==> config.mk <==
export PLATFORM = ihp-sg13g2
export DESIGN_NAME = uart_tx_fifo
export DESIGN_NICKNAME = d
export VERILOG_FILES = /design/src/rtl/uart_tx_fifo.sv
export SDC_FILE = /design/constraint.sdc
export NUM_CORES = 1
export LEC_CHECK = 0
export BUFFER_PORTS_ARGS = -buffer_cell sg13g2_buf_2
export CAP_MARGIN = 20
export CORE_MARGIN = 20
export CORE_UTILIZATION = 40
export CTS_CLUSTER_DIAMETER = 100
export DETAILED_ROUTE_END_ITERATION = 8
export MAX_ROUTING_LAYER = Metal4
export PLACE_DENSITY_LB_ADDON = 0.12
export SYNTH_ARGS = -nofsm -noshare
export SYNTH_HDL_FRONTEND = slang
export SYNTH_SLANG_ARGS = --single-unit
==> constraint.sdc <==
create_clock -name clk_i -period 1.8 [get_ports clk_i]
set_clock_uncertainty 0.05 [all_clocks]
set_input_delay 0.09 -clock clk_i [delete_from_list [all_inputs] [get_ports clk_i]]
set_output_delay 0.09 -clock clk_i [all_outputs]
set_load 0.03 [all_outputs]
==> src/rtl/uart_tx_fifo.sv <==
// 8N1 UART transmitter (LSB first) with a small input FIFO and a valid/ready byte port.
// Bit timing uses a free-running 16x-oversample tick; one bit lasts 16 ticks.
module uart_tx_fifo #(
   parameter int CLK_TICKS  = 54,
   parameter int FIFO_DEPTH = 4
) (
   input  logic                          clk_i,
   input  logic                          rst_i,
   input  logic [7:0]                    tx_data_i,
   input  logic                          tx_valid_i,
   output logic                          tx_ready_o,
   output logic                          tx_o,
   output logic                          busy_o,
   output logic [$clog2(FIFO_DEPTH):0]   fifo_count_o
);

   // state | meaning
   // IDLE  | line high, waiting for a queued byte on a tick
   // START | start bit (low) for 16 ticks
   // DATA  | eight data bits, LSB first, 16 ticks each
   // STOP  | stop bit (high); chains straight into START if a byte is queued
   typedef enum logic [1:0] {IDLE, START, DATA, STOP} state_t;

   localparam int AW = $clog2(FIFO_DEPTH);
   localparam int CW = AW + 1;
   localparam int TW = (CLK_TICKS > 0) ? $clog2(CLK_TICKS + 1) : 1;
   localparam logic [TW-1:0] DIV_MAX = TW'(CLK_TICKS);
   localparam logic [CW-1:0] FULL    = CW'(FIFO_DEPTH);

   logic [TW-1:0] div_q;
   logic          baud_tick;

   logic [7:0]    mem_q [FIFO_DEPTH];
   logic [AW-1:0] wr_ptr_q, rd_ptr_q;
   logic [CW-1:0] count_q, count_d;
   logic          push, pop;

   state_t        state_q, state_d;
   logic [3:0]    tick_cnt_q, tick_cnt_d;
   logic [2:0]    bit_cnt_q, bit_cnt_d;
   logic [7:0]    shift_q, shift_d;
   logic          tx_q, tx_d;
   logic          busy_q;

   assign baud_tick    = (div_q == DIV_MAX);
   assign tx_ready_o   = (count_q != FULL);
   assign push         = tx_valid_i && tx_ready_o;
   assign tx_o         = tx_q;
   assign busy_o       = busy_q;
   assign fifo_count_o = count_q;

   always_ff @(posedge clk_i) begin
      if (rst_i) begin
         div_q <= '0;
      end else if (baud_tick) begin
         div_q <= '0;
      end else begin
         div_q <= div_q + TW'(1);
      end
   end

   always_ff @(posedge clk_i) begin
      if (push) begin
         mem_q[wr_ptr_q] <= tx_data_i;
      end
   end

   always_comb begin
      count_d = count_q;
      if (push && !pop) begin
         count_d = count_q + CW'(1);
      end else if (pop && !push) begin
         count_d = count_q - CW'(1);
      end
   end

   always_ff @(posedge clk_i) begin
      if (rst_i) begin
         wr_ptr_q <= '0;
         rd_ptr_q <= '0;
         count_q  <= '0;
      end else begin
         if (push) wr_ptr_q <= wr_ptr_q + AW'(1);
         if (pop)  rd_ptr_q <= rd_ptr_q + AW'(1);
         count_q <= count_d;
      end
   end

   // Pops look only at the registered count, so a byte is never sent in its push cycle.
   always_comb begin
      state_d    = state_q;
      tick_cnt_d = tick_cnt_q;
      bit_cnt_d  = bit_cnt_q;
      shift_d    = shift_q;
      tx_d       = tx_q;
      pop        = 1'b0;
      if (baud_tick) begin
         case (state_q)
            IDLE: begin
               tx_d = 1'b1;
               if (count_q != '0) begin
                  pop        = 1'b1;
                  shift_d    = mem_q[rd_ptr_q];
                  tx_d       = 1'b0;
                  tick_cnt_d = '0;
                  state_d    = START;
               end
            end
            START: begin
               tx_d       = 1'b0;
               tick_cnt_d = tick_cnt_q + 4'd1;
               if (tick_cnt_q == 4'd15) begin
                  tx_d       = shift_q[0];
                  bit_cnt_d  = '0;
                  tick_cnt_d = '0;
                  state_d    = DATA;
               end
            end
            DATA: begin
               tick_cnt_d = tick_cnt_q + 4'd1;
               if (tick_cnt_q == 4'd15) begin
                  tick_cnt_d = '0;
                  shift_d    = {1'b0, shift_q[7:1]};
                  if (bit_cnt_q == 3'd7) begin
                     tx_d    = 1'b1;
                     state_d = STOP;
                  end else begin
                     bit_cnt_d = bit_cnt_q + 3'd1;
                     tx_d      = shift_q[1];
                  end
               end
            end
            STOP: begin
               tx_d       = 1'b1;
               tick_cnt_d = tick_cnt_q + 4'd1;
               if (tick_cnt_q == 4'd15) begin
                  tick_cnt_d = '0;
                  if (count_q != '0) begin
                     pop     = 1'b1;
                     shift_d = mem_q[rd_ptr_q];
                     tx_d    = 1'b0;
                     state_d = START;
                  end else begin
                     state_d = IDLE;
                  end
               end
            end
            default: begin
               tx_d    = 1'b1;
               state_d = IDLE;
            end
         endcase
      end
   end

   always_ff @(posedge clk_i) begin
      if (rst_i) begin
         state_q    <= IDLE;
         tick_cnt_q <= '0;
         bit_cnt_q  <= '0;
         shift_q    <= '0;
         tx_q       <= 1'b1;
         busy_q     <= 1'b0;
      end else begin
         state_q    <= state_d;
         tick_cnt_q <= tick_cnt_d;
         bit_cnt_q  <= bit_cnt_d;
         shift_q    <= shift_d;
         tx_q       <= tx_d;
         busy_q     <= (state_q != IDLE) || (count_q != '0);
      end
   end

endmodule
==> results.json <==
{
  "synth-seq-cells": 66,
  "ys_dominant_reg_cell": "dfrbpq_1",
  "synth_top_area_share_pct": 55.2,
  "rsz0062_at_grt": "no",
  "numCtsBuffers": 17,
  "root_buffer": "buf_4",
  "dp.cells": 370,
  "detail-route-antenna-nets": 0,
  "syn_area_per_cell_um2": 20.1,
  "cts-resized-gates": 0,
  "firstDrtPassIters": 4,
  "cts_tree": "built",
  "dpl_cell_area_um2": 6460,
  "path_delay_family": "simple AND/OR/NAND/NOR gates",
  "drc_errors": 0,
  "clk_pin_slew_ns": 0.03,
  "p_leak_nw": 472,
  "vias_per_cell": 5.44,
  "vias": 2236,
  "synth_cell_type_count": 28,
  "insertedDiodeCount": 0,
  "port_buffers": 16,
  "worst_slack_ns": 0.284,
  "critPathRequiredTime_ns": 1.96,
  "gp_congestion": 0.579,
  "min_to": "tick_cnt_q[2]$_SDFFE_PP0P_",
  "rows": 31,
  "cp_slowest_cell": "nand3_1",
  "clkLatencyLatePin_ns": 0.33,
  "h-tree-depth": 4,
  "violations": "fanout limit",
  "hold_path.startpoint": "rst_i",
  "power.density_nw_per_um2": 536,
  "initial_core_util_pct": 41.5,
  "max_freq_mhz": 660,
  "final-hold-violation-count": 0,
  "fin_cells": 411,
  "worstSetupPathType": "reg2reg",
  "hpwl_mm": 6.19,
  "fanout_violations": 1,
  "synth_top_area_cell": "dfrbpq_1",
  "layout_common_cells": "dfrbpq_1 (66), tiehi (66), mux2_1 (40), nor2_1 (32), inv_1 (19)",
  "finalCritPeriodShare_pct": 84.2,
  "cp-end-kind": "register",
  "core_area_um2": 14100,
  "peakVddDrop_v": 0.00342,
  "die_h_um": 161,
  "grt_max_degree": 17,
  "rr_worst_depth": 4,
  "fill_cells": 820,
  "r2r_slack_ns": 0.28,
  "yosys-top-cells-area": "dfrbpq_1 (55%), mux2_1 (12%), mux4_1 (5.2%), nor2_1 (4.0%), a21oi_1 (2.3%)",
  "status": "complete, but fails checks",
  "reg2reg_to": "mem_q[3][1]$_DFFE_PP_",
  "n_tap_cell": 0,
  "drv_slew": 0,
  "critPathMaxFanout": 8,
  "synth_area_um2": 5860,
  "drv_cap": 0,
  "cpPeakStageDelay_ns": 0.53,
  "start_kind": "register",
  "cp_num_cells": 4,
  "seq_area_frac_synth_pct": 55.2,
  "hp-class": "in2reg",
  "fin_crit_ns": 1.52,
  "min_path_cells": 3,
  "fp.dieW_um": 161,
  "setup_viol": 0,
  "clock-sinks": 66,
  "crit-reg2reg-launch": "fifo_count_o[1]$_SDFFE_PP0P_",
  "nNetsFinal": 410,
  "grt_pass1_wl_mm": 14.4,
  "worst_pin_slew_ns": 0.535,
  "grt_pass1_vias": 2402,
  "tns_ns": 0,
  "clock_path_buffers": 2,
  "dieArea_um2": 25900,
  "cts_setup_buffers": 0,
  "cp_cell_sequence": "nor2_1 -> a21oi_1 -> nand3_1 -> mux2_1",
  "ioPinCount": 17,
  "first_iter_violations": 65,
  "finalInstanceArea_um2": 7090,
  "crit_arrival_ns": 1.68,
  "yosysWarnings": 1,
  "slew_headroom_pct": 78.7,
  "pre_cts_ws_ns": 0.253,
  "netlist_instances": 291,
  "drive_above_1_share_pct": 9.00,
  "area_delta_synth_final_pct": 21.1,
  "grt_use_total_pct": 6.83,
  "wl_per_cell_um": 21.4,
  "critPathBufInv": 0,
  "wirelength_mm": 8.80,
  "overflow": 0,
  "post_cts_hold_buffer_count": 10,
  "antenna_found_initial": 0
}
==> per-layer routing <==
metal | part of all wire [%] | track usage [%] | wire length (um)
Metal5 | 0 | - | 0
Metal4 | 0.45 | 0 | 40
Metal3 | 44 | 7.84 | 3900
Metal2 | 55 | 12.3 | 4860
==> metrics by stage <==
stage	power [mW]	util [%]	hold WS (ns)
finish	3.80	50.3	0.234
global route	3.93	50.3	0.242
CTS	3.84	50.3	0.230
detailed placement	2.68	45.8	0.210
global placement	2.68	45.8	0.203
floorplan	2.60	-	0.169
==> power by group <==
part / switching (mW) / internal (mW)
Clock: 0.436 / 0.692
Combinational: 0.112 / 0.195
Sequential: 0.0799 / 2.29
==> state kept, by name, summed over array words and instances, names as in the netlist, named ones only <==
register and flops:
wr_ptr_q 2, tick_cnt_q 4, div_q 6, fifo_count_o 3, rd_ptr_q 2, busy_o 1, shift_q 8, bit_cnt_q 3
tx_o 1, state_q 2, mem_q 32
==> cell usage after synthesis, types with 4 or more instances <==
cell type,instances
a22oi_1,5
xnor2_1,5
o21ai_1,15
nor2b_1,4
buf_1,18
xor2_1,5
nand2b_1,8
inv_1,5
nor4_1,4
nand2_1,17
dfrbpq_1,66
nor2_1,32
a21oi_1,15
mux2_1,40
mux4_1,8
nand3_1,10
or2_1,5
nand4_1,4
nor3_1,12
==> worst max-delay path by stage <==
stage,end,slack (ns),from
final,mem_q[3][1]$_DFFE_PP_,0.28,fifo_count_o[1]$_SDFFE_PP0P_
after global routing,mem_q[3][1]$_DFFE_PP_,0.11,fifo_count_o[1]$_SDFFE_PP0P_
after CTS,mem_q[3][1]$_DFFE_PP_,0.24,fifo_count_o[1]$_SDFFE_PP0P_
after detailed placement,mem_q[2][1]$_DFFE_PP_,0.25,fifo_count_o[1]$_SDFFE_PP0P_
after global placement,mem_q[3][2]$_DFFE_PP_,0.31,fifo_count_o[1]$_SDFFE_PP0P_
after floorplan,fifo_count_o[1]$_SDFFE_PP0P_,0.45,tick_cnt_q[1]$_SDFFE_PP0P_
==> logic make-up (layout without fill, tap and decap cells) <==
| group | Yosys count | after routing | synth area share [%] |
|---|---|---|---|
| AO/OA/AOI/OAI | 37 | 37 | 6.04 |
| XOR/XNOR | 10 | 10 | 2.48 |
| buffers and inverters | 23 | 78 | 2.70 |
| flip-flops | 66 | 66 | 55.2 |
| multiplexers | 48 | 48 | 17.6 |
| other | 1 | 66 | 0.124 |
| AND/OR/NAND/NOR | 106 | 106 | 15.9 |
==> final cells by class <==
type,count,area [um^2],area share [%]
clock buffer,17,392,5.52
clock inverter,14,76.2,1.07
inverter,5,27.2,0.384
multi-input combinational,201,2460,34.7
sequential,66,3230,45.6
tie,66,479,6.75
timing repair buffer,42,428,6.04
==> worst min-delay path, stage by stage <==
cell and delay (ns):
dlygate4sd3_1 0.34, buf_2 0.10, a21oi_1 0.04
Power figures use the tool's default switching activity.
